==> config.mk <==
export PLATFORM = ihp-sg13g2
export DESIGN_NAME = spi_master_flat
export DESIGN_NICKNAME = d
export VERILOG_FILES = /design/src/rtl/spi_pkg.sv /design/src/rtl/spi_master_if.sv /design/src/rtl/spi_clk_gen.sv /design/src/rtl/spi_master.sv /design/src/flat_wrapper.sv
export SDC_FILE = /design/constraint.sdc
export NUM_CORES = 1
export LEC_CHECK = 0
export ABC_AREA = 1
export BUFFER_PORTS_ARGS = -buffer_cell sg13g2_buf_4
export CAP_MARGIN = 40
export CORE_UTILIZATION = 57
export CTS_BUF_LIST = sg13g2_buf_16
export DETAILED_ROUTE_END_ITERATION = 12
export PLACE_DENSITY = 0.81
export SETUP_SLACK_MARGIN = 0.5
export SLEW_MARGIN = 20
export SYNTH_ARGS = -nofsm -noshare
export SYNTH_HDL_FRONTEND = slang
export SYNTH_SLANG_ARGS = --single-unit
==> constraint.sdc <==
create_clock -name clk -period 1.65 [get_ports clk]
set_clock_uncertainty 0.2 [all_clocks]
set_input_delay 0.0825 -clock clk [delete_from_list [all_inputs] [get_ports clk]]
set_output_delay 0.0825 -clock clk [all_outputs]
set_load 0.01 [all_outputs]
==> src/rtl/spi_pkg.sv <==
`default_nettype none
// ============================================================================
// Module   : spi_pkg
// Purpose  : Shared SPI master types: FSM states, SPI mode encodings, default width.
// Revision : 1.0
// ============================================================================
package spi_pkg;

  localparam int c_DEFAULT_DATA_W = 8;

  typedef enum logic [1:0] {
    ST_IDLE     = 2'd0,
    ST_SETUP    = 2'd1,
    ST_TRANSFER = 2'd2,
    ST_HOLD     = 2'd3
  } state_t;

  // {CPOL, CPHA}
  typedef enum logic [1:0] {
    MODE0 = 2'b00,
    MODE1 = 2'b01,
    MODE2 = 2'b10,
    MODE3 = 2'b11
  } spi_mode_t;

endpackage
`default_nettype wire

==> src/rtl/spi_master_if.sv <==
`default_nettype none
// ============================================================================
// Module   : spi_master_if
// Purpose  : Host handshake and SPI pin bundle for spi_master.
// Revision : 1.0
// ============================================================================
interface spi_master_if
  import spi_pkg::*;
#(
  parameter int DATA_W = c_DEFAULT_DATA_W
);

  logic              start;
  logic [1:0]        mode;
  logic [DATA_W-1:0] tx_data;
  logic [DATA_W-1:0] rx_data;
  logic              busy;
  logic              done;
  logic              SCLK;
  logic              CS;
  logic              MOSI;
  logic              MISO;

  modport master (
    input  start, mode, tx_data, MISO,
    output rx_data, busy, done, SCLK, CS, MOSI
  );

  modport slave (
    output start, mode, tx_data, MISO,
    input  rx_data, busy, done, SCLK, CS, MOSI
  );

endinterface
`default_nettype wire

==> src/rtl/spi_clk_gen.sv <==
`default_nettype none
// ============================================================================
// Module   : spi_clk_gen
// Purpose  : SCLK half-period divider with leading/trailing edge strobes.
// Revision : 1.0
// ============================================================================
module spi_clk_gen #(
  parameter int CLK_DIV = 2
) (
  input  logic clk,
  input  logic rst,
  input  logic i_en,
  input  logic i_cpol,
  output logic o_lead_edge,
  output logic o_trail_edge,
  output logic o_sclk
);

  localparam int c_DIV_W = (CLK_DIV > 1) ? $clog2(CLK_DIV) : 1;
  localparam logic [c_DIV_W-1:0] c_DIV_LAST = c_DIV_W'(CLK_DIV - 1);

  logic [c_DIV_W-1:0] r_div;
  logic               r_sclk;
  logic               w_tick;

  // Strobes mark the last cycle of a half period; SCLK flips on the following edge.
  assign w_tick       = i_en && (r_div == c_DIV_LAST);
  assign o_lead_edge  = w_tick && (r_sclk == i_cpol);
  assign o_trail_edge = w_tick && (r_sclk != i_cpol);
  assign o_sclk       = r_sclk;

  always_ff @(posedge clk or negedge rst) begin
    if (!rst) begin
      r_div  <= '0;
      r_sclk <= 1'b0;
    end else if (!i_en) begin
      r_div  <= '0;
      r_sclk <= i_cpol;
    end else if (w_tick) begin
      r_div  <= '0;
      r_sclk <= ~r_sclk;
    end else begin
      r_div  <= r_div + 1'b1;
    end
  end

endmodule
`default_nettype wire

==> src/rtl/spi_master.sv <==
`default_nettype none
// ============================================================================
// Module   : spi_master
// Purpose  : SPI master frame engine (IDLE/SETUP/TRANSFER/HOLD), all four modes.
//            Build option SPI_MASTER_MSB_FIRST_EN shifts MSB first (default LSB first).
// Revision : 1.0
// ============================================================================
module spi_master
  import spi_pkg::*;
#(
  parameter int DATA_W  = c_DEFAULT_DATA_W,
  parameter int CLK_DIV = 2
) (
  input  logic         clk,
  input  logic         rst,
  spi_master_if.master bus
);

  localparam int                  c_EDGE_W     = $clog2(2 * DATA_W + 1);
  localparam logic [7:0]          c_PHASE_LAST = 8'(CLK_DIV - 1);
  localparam logic [c_EDGE_W-1:0] c_EDGE_LAST  = c_EDGE_W'(2 * DATA_W - 1);

  state_t              r_state;
  spi_mode_t           r_mode;
  logic [DATA_W-1:0]   r_tx;
  logic [DATA_W-1:0]   r_rx;
  logic [DATA_W-1:0]   r_rx_data;
  logic                r_cs;
  logic                r_busy;
  logic                r_done;
  logic [7:0]          r_cnt;
  logic [c_EDGE_W-1:0] r_edge;

  logic              w_en;
  logic              w_cpol;
  logic              w_lead;
  logic              w_trail;
  logic              w_sclk;
  logic              w_sample;
  logic              w_shift;
  logic              w_mosi;
  logic [DATA_W-1:0] w_tx_shifted;
  logic [DATA_W-1:0] w_rx_shifted;

  assign w_en   = (r_state == ST_TRANSFER);
  // Feed the incoming CPOL on the accepting edge so SCLK settles as SETUP begins.
  assign w_cpol = ((r_state == ST_IDLE) && bus.start) ? bus.mode[1] : r_mode[1];

  spi_clk_gen #(
    .CLK_DIV (CLK_DIV)
  ) u_clk_gen (
    .clk          (clk),
    .rst          (rst),
    .i_en         (w_en),
    .i_cpol       (w_cpol),
    .o_lead_edge  (w_lead),
    .o_trail_edge (w_trail),
    .o_sclk       (w_sclk)
  );

  // CPHA=1 keeps the SETUP bit through the first leading edge; CPHA=0 skips the shift after the final edge.
  assign w_sample = r_mode[0] ? w_trail : w_lead;
  assign w_shift  = r_mode[0] ? (w_lead && (r_edge != '0))
                              : (w_trail && (r_edge != c_EDGE_LAST));

`ifdef SPI_MASTER_MSB_FIRST_EN
  assign w_mosi       = r_tx[DATA_W-1];
  assign w_tx_shifted = {r_tx[DATA_W-2:0], 1'b0};
  assign w_rx_shifted = {r_rx[DATA_W-2:0], bus.MISO};
`else
  assign w_mosi       = r_tx[0];
  assign w_tx_shifted = {1'b0, r_tx[DATA_W-1:1]};
  assign w_rx_shifted = {bus.MISO, r_rx[DATA_W-1:1]};
`endif

  always_ff @(posedge clk or negedge rst) begin
    if (!rst) begin
      r_state   <= ST_IDLE;
      r_mode    <= MODE0;
      r_tx      <= '0;
      r_rx      <= '0;
      r_rx_data <= '0;
      r_cs      <= 1'b1;
      r_busy    <= 1'b0;
      r_done    <= 1'b0;
      r_cnt     <= '0;
      r_edge    <= '0;
    end else begin
      r_done <= 1'b0;
      case (r_state)
        ST_IDLE: begin
          if (bus.start) begin
            r_state <= ST_SETUP;
            r_mode  <= spi_mode_t'(bus.mode);
            r_tx    <= bus.tx_data;
            r_cs    <= 1'b0;
            r_busy  <= 1'b1;
            r_cnt   <= '0;
            r_edge  <= '0;
          end
        end
        ST_SETUP: begin
          if (r_cnt == c_PHASE_LAST) begin
            r_state <= ST_TRANSFER;
            r_cnt   <= '0;
          end else begin
            r_cnt <= r_cnt + 8'd1;
          end
        end
        ST_TRANSFER: begin
          if (w_lead || w_trail) r_edge <= r_edge + 1'b1;
          if (w_sample) r_rx <= w_rx_shifted;
          if (w_shift) r_tx <= w_tx_shifted;
          if (w_trail && (r_edge == c_EDGE_LAST)) r_state <= ST_HOLD;
        end
        ST_HOLD: begin
          if (r_cnt == c_PHASE_LAST) begin
            r_state   <= ST_IDLE;
            r_cs      <= 1'b1;
            r_busy    <= 1'b0;
            r_done    <= 1'b1;
            r_rx_data <= r_rx;
            r_tx      <= '0;
            r_cnt     <= '0;
          end else begin
            r_cnt <= r_cnt + 8'd1;
          end
        end
        default: r_state <= ST_IDLE;
      endcase
    end
  end

  assign bus.rx_data = r_rx_data;
  assign bus.busy    = r_busy;
  assign bus.done    = r_done;
  assign bus.SCLK    = w_sclk;
  assign bus.CS      = r_cs;
  assign bus.MOSI    = w_mosi;

endmodule
`default_nettype wire
==> src/flat_wrapper.sv <==
// flat-port wrapper written by rule: the top's interface ports become plain ports
module spi_master_flat import spi_pkg::*;
#(
  parameter int DATA_W  = c_DEFAULT_DATA_W,
  parameter int CLK_DIV = 2
)
  (clk, rst, bus_start, bus_mode, bus_tx_data, bus_MISO, bus_rx_data, bus_busy, bus_done, bus_SCLK, bus_CS, bus_MOSI);
  spi_master_if #(.DATA_W(DATA_W)) bus_i ();
  input  logic clk;
  input  logic rst;
  input wire logic [$bits(bus_i.start)-1:0] bus_start;
  input wire logic [$bits(bus_i.mode)-1:0] bus_mode;
  input wire logic [$bits(bus_i.tx_data)-1:0] bus_tx_data;
  input wire logic [$bits(bus_i.MISO)-1:0] bus_MISO;
  output wire logic [$bits(bus_i.rx_data)-1:0] bus_rx_data;
  output wire logic [$bits(bus_i.busy)-1:0] bus_busy;
  output wire logic [$bits(bus_i.done)-1:0] bus_done;
  output wire logic [$bits(bus_i.SCLK)-1:0] bus_SCLK;
  output wire logic [$bits(bus_i.CS)-1:0] bus_CS;
  output wire logic [$bits(bus_i.MOSI)-1:0] bus_MOSI;
  assign bus_i.start = bus_start;
  assign bus_i.mode = bus_mode;
  assign bus_i.tx_data = bus_tx_data;
  assign bus_i.MISO = bus_MISO;
  assign bus_rx_data = bus_i.rx_data;
  assign bus_busy = bus_i.busy;
  assign bus_done = bus_i.done;
  assign bus_SCLK = bus_i.SCLK;
  assign bus_CS = bus_i.CS;
  assign bus_MOSI = bus_i.MOSI;
  spi_master #(.DATA_W(DATA_W), .CLK_DIV(CLK_DIV)) u_core (.clk(clk), .rst(rst), .bus(bus_i));
endmodule
Yosys cells after proc, flatten, opt, wreduce, memory -nomap -nowiden --
Index checks and enable logic that the tools add are counted.
Cells by class: $add $sub $neg 3, eq/ne operators 15, muxes and demuxes 30, bitwise logic cells 1, reduce and logical (&&, ||, !) cells 23
Operator list (number):
- 8-bit 2-to-1 mux | 5
- 8-bit one-hot mux with 3 select lines | 1
- 8-bit one-hot mux with 2 select lines | 1
- 1-bit 2-to-1 mux | 13
- 2-bit by 1-bit inequality test with 1-bit output (second input constant) | 6
- 5-bit 2-to-1 mux | 2
- 5-bit one-hot mux with 2 select lines | 1
- 8-bit by 1-bit adder with 8-bit output (second input constant) | 1
- 8-bit by 1-bit == test with 1-bit output (second input constant) | 1
- 2-bit 2-to-1 mux | 4
- 2-bit one-hot mux with 4 select lines | 1
- 2-bit AND reduction | 4
- 4-bit AND reduction | 2
- 1-bit logical AND | 7
- 3-bit AND reduction | 2
- 2-bit nonzero test | 3
- 5-bit by 1-bit adder with 5-bit output (second input constant) | 1
- 5-bit by 4-bit == test with 1-bit output (second input constant) | 1
- 5-bit by 4-bit inequality test with 1-bit output (second input constant) | 1
- 5-bit nonzero test | 1
- 2-bit == test (second input constant) | 2
- 1-bit one-hot mux with 2 select lines | 2
- 3-bit nonzero test | 1
- 2-bit by 1-bit == test with 1-bit output (second input constant) | 1
- other kinds (8) | 8
Word-level totals: register bits after elaboration 46, bits of input ports 14, output and inout bits 13, logic and storage cells 84

Logic depth before layout (Yosys ltp) --
Gate-level depths: netlist of run 1.
depth after elaboration 9, gate-level depth with buffers 13, gate-level depth less buffers 11

Hierarchy --
A second synthesis of run 1 with hierarchy kept.
Unflattened totals: cells, all modules 250, area, all modules 3968.1 um^2
By module, submodules not included:
- spi_master | instances 1, cells each 236, area an instance 3773.9 um^2, seq. area each 2155.5 um^2
- spi_clk_gen | instances 1, cells each 14, area an instance 194.1 um^2, seq. area each 98.0 um^2

Least setup slack after synthesis of run 1 --
Ideal clock, no wire load.
path type register to register, start point reg u_core.r_state[0], end point reg u_core.r_rx[0], library setup time 0.126 ns, arrival time 1.045 ns, required time 1.324 ns, setup slack 0.278 ns, stages on the path, launching flop included 12, buffers on the path 2, period minus slack after synthesis 1.372 ns, path through dfrbpq_1 > buf_16 > nor2_2 > nand2_2 > nand2_2 > nand2_2 > nand2_1 > nand2_2 > o21ai_1 > nand2_2 > buf_8 > o21ai_1
On the way: longest elaborated chain between the ends 7, elaborated cells between the ends (all ways) 11, classes of those cells eq/ne: 3; mux: 2; reduce/logical: 6
RTL lines:
- start, declared | RTL line spi_master.sv:23 | state_t r_state;
- start signal, assigned | RTL line spi_master.sv:78 | r_state <= ST_IDLE;
- start signal, assigned | RTL line spi_master.sv:93 | r_state <= ST_SETUP;
- start signal, assigned | RTL line spi_master.sv:104 | r_state <= ST_TRANSFER;
- 2-bit zero test | RTL line spi_master.sv:47 | assign w_cpol = ((r_state == ST_IDLE) && bus.start) ? bus.mode[1] : r_mode[1];
- 1-bit logical AND | RTL line spi_master.sv:47
- 1-bit 2-to-1 mux | RTL line spi_master.sv:47
- 1-bit == test or 1-bit inequality test (tied branches) | RTL line spi_clk_gen.sv:28, spi_clk_gen.sv:29
- 1-bit logical AND, on equally long branches | RTL line spi_clk_gen.sv:28, spi_clk_gen.sv:29
- 1-bit 2-to-1 mux | RTL line spi_master.sv:62 | assign w_sample = r_mode[0] ? w_trail : w_lead;
- 2-bit AND reduction (no line) (*)
- end signal, assigned | RTL line spi_master.sv:112 | if (w_sample) r_rx <= w_rx_shifted;
- end, declared | RTL line spi_master.sv:26 | logic [DATA_W-1:0] r_rx;
Every way passes the cells marked *; elsewhere a longest branch is shown, timed or not. A chain may end at the register's enable or synchronous reset.

Final worst setup path of run 1 --
start point reg u_core.r_state[1], end point reg u_core.r_tx[0]
On the way: longest elaborated chain between the ends 9, elaborated cells between the ends (all ways) 19, classes of those cells eq/ne: 7; mux: 3; reduce/logical: 9
RTL lines:
- 2-bit zero test | RTL line spi_master.sv:47, spi_master.sv:90
- 1-bit logical AND | RTL line spi_master.sv:47
- 1-bit 2-to-1 mux | RTL line spi_master.sv:47
- 1-bit inequality test or 1-bit == test (tied branches) | RTL line spi_clk_gen.sv:29, spi_clk_gen.sv:28
- 1-bit logical AND, on equally long branches | RTL line spi_clk_gen.sv:29, spi_clk_gen.sv:28
- 1-bit logical AND, on equally long branches | RTL line spi_master.sv:64, spi_master.sv:63
- 1-bit 2-to-1 mux | RTL line spi_master.sv:63 | assign w_shift = r_mode[0] ? (w_lead && (r_edge != '0))
- 2-bit by 1-bit inequality test with 1-bit output (no line)
- 4-bit AND reduction (no line)
- end signal, assigned | RTL line spi_master.sv:95 | r_tx <= bus.tx_data;
- end signal, assigned | RTL line spi_master.sv:113 | if (w_shift) r_tx <= w_tx_shifted;
- end, declared | RTL line spi_master.sv:25 | logic [DATA_W-1:0] r_tx;
Several ways; a longest one is shown, not always the timed one.

==> flow_summary.toml, run 1 <==
[power]
power_density_nw_per_um2 = 483
power_leakage_nw = 121
vdd_drop_max_v = 0.00487
power_mw = 2.65

[synth]
ys_ff_latch = 46
synthTopCellsByCount = "50 x nand2_1, 46 x dfrbpq_1, 45 x inv_1"
synth_top_area_cell = "dfrbpq_1"
yosys_warnings = 1
syn-cell-area_um2 = 3980
synth_nets = 270
synth_top_area_frac = 0.567
synthDistinctLibCells = 22
synthTopCellsByArea = "dfrbpq_1 57%, nand2_1 9.1%, o21ai_1 8.4%"
yosysSeqAreaShare = 0.567
synth-main-ff-cell = "dfrbpq_1"
yosysMostFrequentCell = "nand2_1"
avgSynthCellArea_um2 = 15.5
syn_inst = 256

[clock_network]
clkTransAtPathRegs_ps = 20
clkSinkCount = 46
tritoncts = "built"
clockBufferDepth = 2
htree_levels = 3
clk_latency_ps = 160
cts_root_buffer = "buf_16"
cts_buffers = 9

[drt]
wire_per_inst_um = 24.3
drt_iter0_drc = 154
ant_nets = 0
vias_per_cell = 5.97
wl_um = 8490
drc = 0
dr.pass1.iters = 4
via_count = 2091

[worst_hold_path]
hp-class = "in -> async"

[timing]
rsz0062_at_grt = "true"
hold_ws_ps = 62.1
period_needed_ps = 1500
post-route-period-util = 0.908
worst_pin_slew_ps = 224
tns_ps = 0
drv_fanout = 0
slew_headroom = 0.911
max_freq_mhz = 667
setup_viol = 0
hold_violations = 0
drv_slew = 0
fin_ws_ps = 151

[finish]
final_nets = 360
stdcell_area_um2 = 5500
final_cells = 350
syn2layout_area_growth_pct = 38.2
antennaDiodeCount = 0
drive_above_1_share = 0.300
fin_util = 0.834

[placement]
placed_area_um2 = 4410
gp_congestion = 0.472
dp_cells = 294
dp_slack_ps = 143
hpwl_um = 4730
portBuffers = 26

[worst_setup_path]
crit_slowest_cell = "dfrbpq_2"
cp_common_cell = "nand2_2"
critPathCaptureType = "register"
path_max_fanout = 4
critPathMaxStageDelay_ps = 200
worstPathRequired_ps = 1500
arrival_ps = 1340
crit_chain = "nor2_2 > nand3_1 > buf_1 > nand2_2 > nand2_2 > nand2_2 > nand3_1 > nand3_1 > nand2_2 > buf_1 > nand2_1 > nand2_1"
startpoint_type = "register"
critical_path_class = "reg -> reg"

[floorplanning]
die_h_um = 119
taps = 0
ioPinCount = 27
die_x_um = 119
dieArea_um2 = 14000
rows = 21
start_util = 0.603
fp.coreArea_um2 = 6590

[run]
drv_cap = 0

[global_routing]
grt_pass1_vias = 1979
antenna_found_initial = 0
grt_overflow = 0
grt_pass1_wl_um = 11700
grt_max_degree = 9
track_usage = 0.0745

[run_status]
status = "completed"
==> critical path, delay by kind of cell, from the launching register on <==
family / cells / cell delay (ps)
simple gates: 10 / 760
buf+inv: 2 / 220
flops: 1 / 200
==> cell type report <==
cell class / instances / area [um^2]
Sequential cell: 46 / 2260
Multi-Input combinational cell: 159 / 1470
Fill cell: 236 / 1100
Timing Repair Buffer: 85 / 1050
Clock buffer: 9 / 408
Inverter: 45 / 274
Clock inverter: 6 / 32.7
==> worst paths after layout <==
kind / slack (ps) / start / cells after the start / endpoint
hold / removal: 60 / rst / 2 / u_core.bus.rx_data[1]
hold reg to reg: 90 / u_core.r_tx[3] / 2 / u_core.r_tx[3]
setup reg to reg: 150 / u_core.r_state[1] / 12 / u_core.r_tx[0]
min in group clk: 80 / bus_start / 4 / u_core.r_cnt[0]
max in group asynchronous: 820 / rst / 2 / u_core.r_tx[3]
setup / recovery: 150 / u_core.r_state[1] / 12 / u_core.r_tx[0]
==> power by group <==
part / total, mW / internal (mW) / switching [mW]
Sequential: 1.44 / 1.44 / 0.000152
Combinational: 0.0625 / 0.0358 / 0.0266
Clock: 1.15 / 0.803 / 0.349
Total: 2.65 / 2.28 / 0.375
==> sequential cells by signal (all words and copies together), names as in the netlist <==
signal,count
u_core.bus.rx_data,8
u_core.r_cnt,8
u_core.r_rx,8
u_core.r_tx,8
u_core.r_edge,5
u_core.r_mode,2
u_core.r_state,2
u_core.bus.CS,1
u_core.bus.busy,1
u_core.bus.done,1
u_core.u_clk_gen.o_sclk,1
u_core.u_clk_gen.r_div,1
==> logic make-up (layout without fill, tap and decap cells) <==
group,Yosys count,count (layout),synth area share
xor gates and xnor gates,1,1,0.00365
and+or+nand+nor,105,105,0.216
buffers and inverters,51,145,0.0881
AOI/OAI and AO/OA,52,52,0.120
DFF,46,46,0.567
muxes,1,1,0.00456
==> per-layer routing <==
metal	GRT usage	vias up	routed length, um
Metal4	0.00169	0	838
Metal2	0.199	934	4530
Metal5	0	-	0
Metal3	0.109	116	3120
Metal1	-	1041	-
==> repair_timing <==
item                                   4_1_cts  5_1_grt
endpoints found under the hold margin       15        0
setup endpoints to repair                   33       37
hold buffers                                12        0
setup buffers                               17       12
pin swaps                                   25       20
resized for setup                           20       41
==> placed cells by master, fill, tap and decap left out <==
cell,n
a21oi_1,11
a21oi_2,2
a221oi_1,1
a22oi_1,1
buf_1,31
buf_16,9
buf_2,7
buf_4,29
buf_8,6
dfrbpq_1,40
dfrbpq_2,6
dlygate4sd3_1,12
inv_1,39
inv_2,10
inv_4,2
mux2_1,1
nand2_1,35
nand2_2,22
nand2b_1,2
nand3_1,22
nand3b_1,1
nand4_1,2
nor2_1,6
nor2_2,12
nor2b_1,1
nor3_1,2
o21ai_1,37
xnor2_1,1
No activity file was read; power rests on OpenSTA's default activity.
==> run 2: changes to the inputs <==
--- a/config.mk
+++ b/config.mk
@@ -5,13 +5,12 @@
 export SDC_FILE = /design/constraint.sdc
 export NUM_CORES = 1
 export LEC_CHECK = 0
-export ABC_AREA = 1
 export BUFFER_PORTS_ARGS = -buffer_cell sg13g2_buf_4
 export CAP_MARGIN = 40
-export CORE_UTILIZATION = 57
+export CORE_UTILIZATION = 55
 export CTS_BUF_LIST = sg13g2_buf_16
 export DETAILED_ROUTE_END_ITERATION = 12
-export PLACE_DENSITY = 0.81
+export PLACE_DENSITY = 0.79
 export SETUP_SLACK_MARGIN = 0.5
 export SLEW_MARGIN = 20
 export SYNTH_ARGS = -nofsm -noshare
==> run 2 against run 1 <==
Non-clock buffer count shrank 5. Core utilization shrank 2.3 points. Largest cell class unchanged. Critical path depth shrank 4. Via count shrank 18%. Sequential cell count is the same. Critical path type unchanged. Critical endpoint is now u_core.r_tx[3]. Clock power is essentially flat. Hold slack lost 12 ps. Sequential share of layout area grew 1.2 points. Combinational power grew to 21 times the previous value. Maximum frequency grew 6.5%.
==> flow_summary.toml, run 2 <==
[synth]
synth_top_area_cell = "dfrbpq_1"
synthDistinctLibCells = 24
yosysMostFrequentCell = "dfrbpq_1"
yosys_warnings = 1
syn-cell-area_um2 = 3840
avgSynthCellArea_um2 = 20.2
synth_nets = 204
synthTopCellsByArea = "dfrbpq_1 59%, mux2_1 13%, a21o_1 3.3%"
syn_inst = 190
synthTopCellsByCount = "46 x dfrbpq_1, 27 x mux2_1, 15 x inv_1"
ys_ff_latch = 46
synth-main-ff-cell = "dfrbpq_1"
synth_top_area_frac = 0.588
yosysSeqAreaShare = 0.588

[drt]
wl_metal3_um = 2730
ant_nets = 0
wl_metal4_um = 332
vias_per_cell = 6.11
wire_per_inst_um = 25.6
drt_iter0_drc = 143
via_count = 1718
drc = 0
dr.pass1.iters = 4
metal2_length_um = 4120
wl_um = 7180

[timing]
post-route-period-util = 0.853
worst_pin_slew_ps = 240
drv_slew = 0
slew_headroom = 0.904
hold_violations = 0
tns_ps = 0
drv_fanout = 0
period_needed_ps = 1410
setup_viol = 0
rsz0062_at_grt = "true"
max_freq_mhz = 710

[floorplanning]
ioPinCount = 27
die_h_um = 119
fp.coreArea_um2 = 6590
dieArea_um2 = 14000
die_x_um = 119
taps = 0
start_util = 0.582
rows = 21

[global_routing]
grt_max_degree = 9
grt_pass1_wl_um = 11100
track_usage = 0.0719
antenna_found_initial = 0
grt_overflow = 0
grt_pass1_vias = 1659

[worst_setup_path]
crit_slowest_cell = "dfrbpq_2"
path_buf_inv = 2
cp_common_cell = "mux2_1"
arrival_ps = 1250
crit_chain = "nor2b_2 > buf_1 > nand4_1 > nand3b_1 > mux2_1 > a21oi_2 > buf_8 > mux2_1"
worstPathRequired_ps = 1490
critPathMaxStageDelay_ps = 180
critPathCaptureType = "register"
critPathTopFamily = "multiplexers"
critical_path_class = "reg -> reg"
path_max_fanout = 8
startpoint_type = "register"

[run]
drv_cap = 0

[finish]
stdcell_area_um2 = 5350
final_nets = 290
final_common_cell = "dfrbpq_1"
antennaDiodeCount = 0
drive_above_1_share = 0.274
final_cell_mix = "38 x dfrbpq_1, 34 x buf_1, 27 x mux2_1"
syn2layout_area_growth_pct = 39.4

[run_status]
status = "completed"

[clock_network]
htree_levels = 3
clockBufferDepth = 2
cts_root_buffer = "buf_16"
clkSinkCount = 46
tritoncts = "built"
cts_buffers = 9
clk_latency_ps = 160
clkTransAtPathRegs_ps = 20

[power]
vdd_drop_max_v = 0.0108
power_leakage_nw = 135
power_density_nw_per_um2 = 873

[worst_hold_path]
hp-class = "in -> reg"

[placement]
portBuffers = 26
gp_congestion = 0.467
hpwl_um = 4340
placed_area_um2 = 4290
-- run 2: cell count changes in the layout (fill, tap and decap cells not counted), moves of 9 or more --
| cell | change |
|---|---|
| a21o_1 | +10 |
| a21oi_1 | -9 |
| inv_1 | -20 |
| mux2_1 | +26 |
| nand2_1 | -27 |
| nand2_2 | -18 |
| nand3_1 | -16 |
| o21ai_1 | -29 |
-- run 2: final timing paths --
path / startpoint / endpoint / slack (ps) / depth (start not counted)
max in group asynchronous: rst / u_core.r_mode[1] / 820 / 2
hold / removal: bus_tx_data[5] / u_core.r_tx[5] / 50 / 4
min in group asynchronous: rst / u_core.r_tx[6] / 70 / 2
setup reg to reg: u_core.r_state[1] / u_core.r_tx[3] / 240 / 8
hold reg to reg: u_core.r_tx[7] / u_core.r_tx[7] / 120 / 2
setup / recovery: u_core.r_state[1] / u_core.r_tx[3] / 240 / 8
-- run 2: timing repair --
action / 4_1_cts / 5_1_grt
hold buffers: 6 / 0
endpoints found under the hold margin: 10 / 0
resized for setup: 16 / 21
setup buffers: 17 / 18
setup endpoints to repair: 37 / 39
pin swaps: 6 / 15
-- run 2: report_power, final --
group	switching, mW	internal (mW)	total (mW)
Sequential	0.174	2.00	2.18
Combinational	0.595	0.742	1.34
Clock	0.348	0.805	1.15
-- run 2: kinds of logic after synthesis --
group / count (synthesis) / synth area share
AOI/OAI and AO/OA: 30 / 0.0855
xor gates and xnor gates: 9 / 0.0341
buffers and inverters: 20 / 0.0312
DFF: 46 / 0.588
muxes: 27 / 0.128
and+or+nand+nor: 58 / 0.134
-- run 2: through the flow --
stage          power, mW  cells  setup WS [ps]  hold WS [ps]   util
3_5_place_dp        3.13    224            152          57.4  0.651
6_report            4.67    281            243          50.3  0.811
2_1_floorplan       2.83    190            305         -21.9      -
4_1_cts             4.48    263            287          46.5  0.774
3_3_place_gp        3.08    224            201          47.5  0.651
5_1_grt             4.87    281            196          33.8  0.811
-- run 2: routing by layer --
| layer | up-vias | track usage | share of wire |
|---|---|---|---|
| Metal2 | 791 | 0.200 | 0.57 |
| Metal1 | 869 | - | - |
| Metal4 | 0 | 0.00305 | 0.046 |
| Metal5 | - | 0 | 0 |
| Metal3 | 58 | 0.0983 | 0.38 |
-- run 2: tightest hold or removal path: cells and delay by family --
| family | cells | cell delay, ps |
|---|---|---|
| AO/OA/AOI/OAI | 1 | 70 |
| multiplexers | 1 | 100 |
| buffers and inverters | 1 | 50 |
| AND/OR/NAND/NOR | 1 | 60 |
-- run 2: final cells by class --
cell class	instances	area [um^2]
Fill cell	215	1250
Inverter	15	90.7
Clock inverter	7	38.1
Sequential cell	46	2270
Multi-Input combinational cell	124	1520
Clock buffer	9	408
Timing Repair Buffer	80	1020
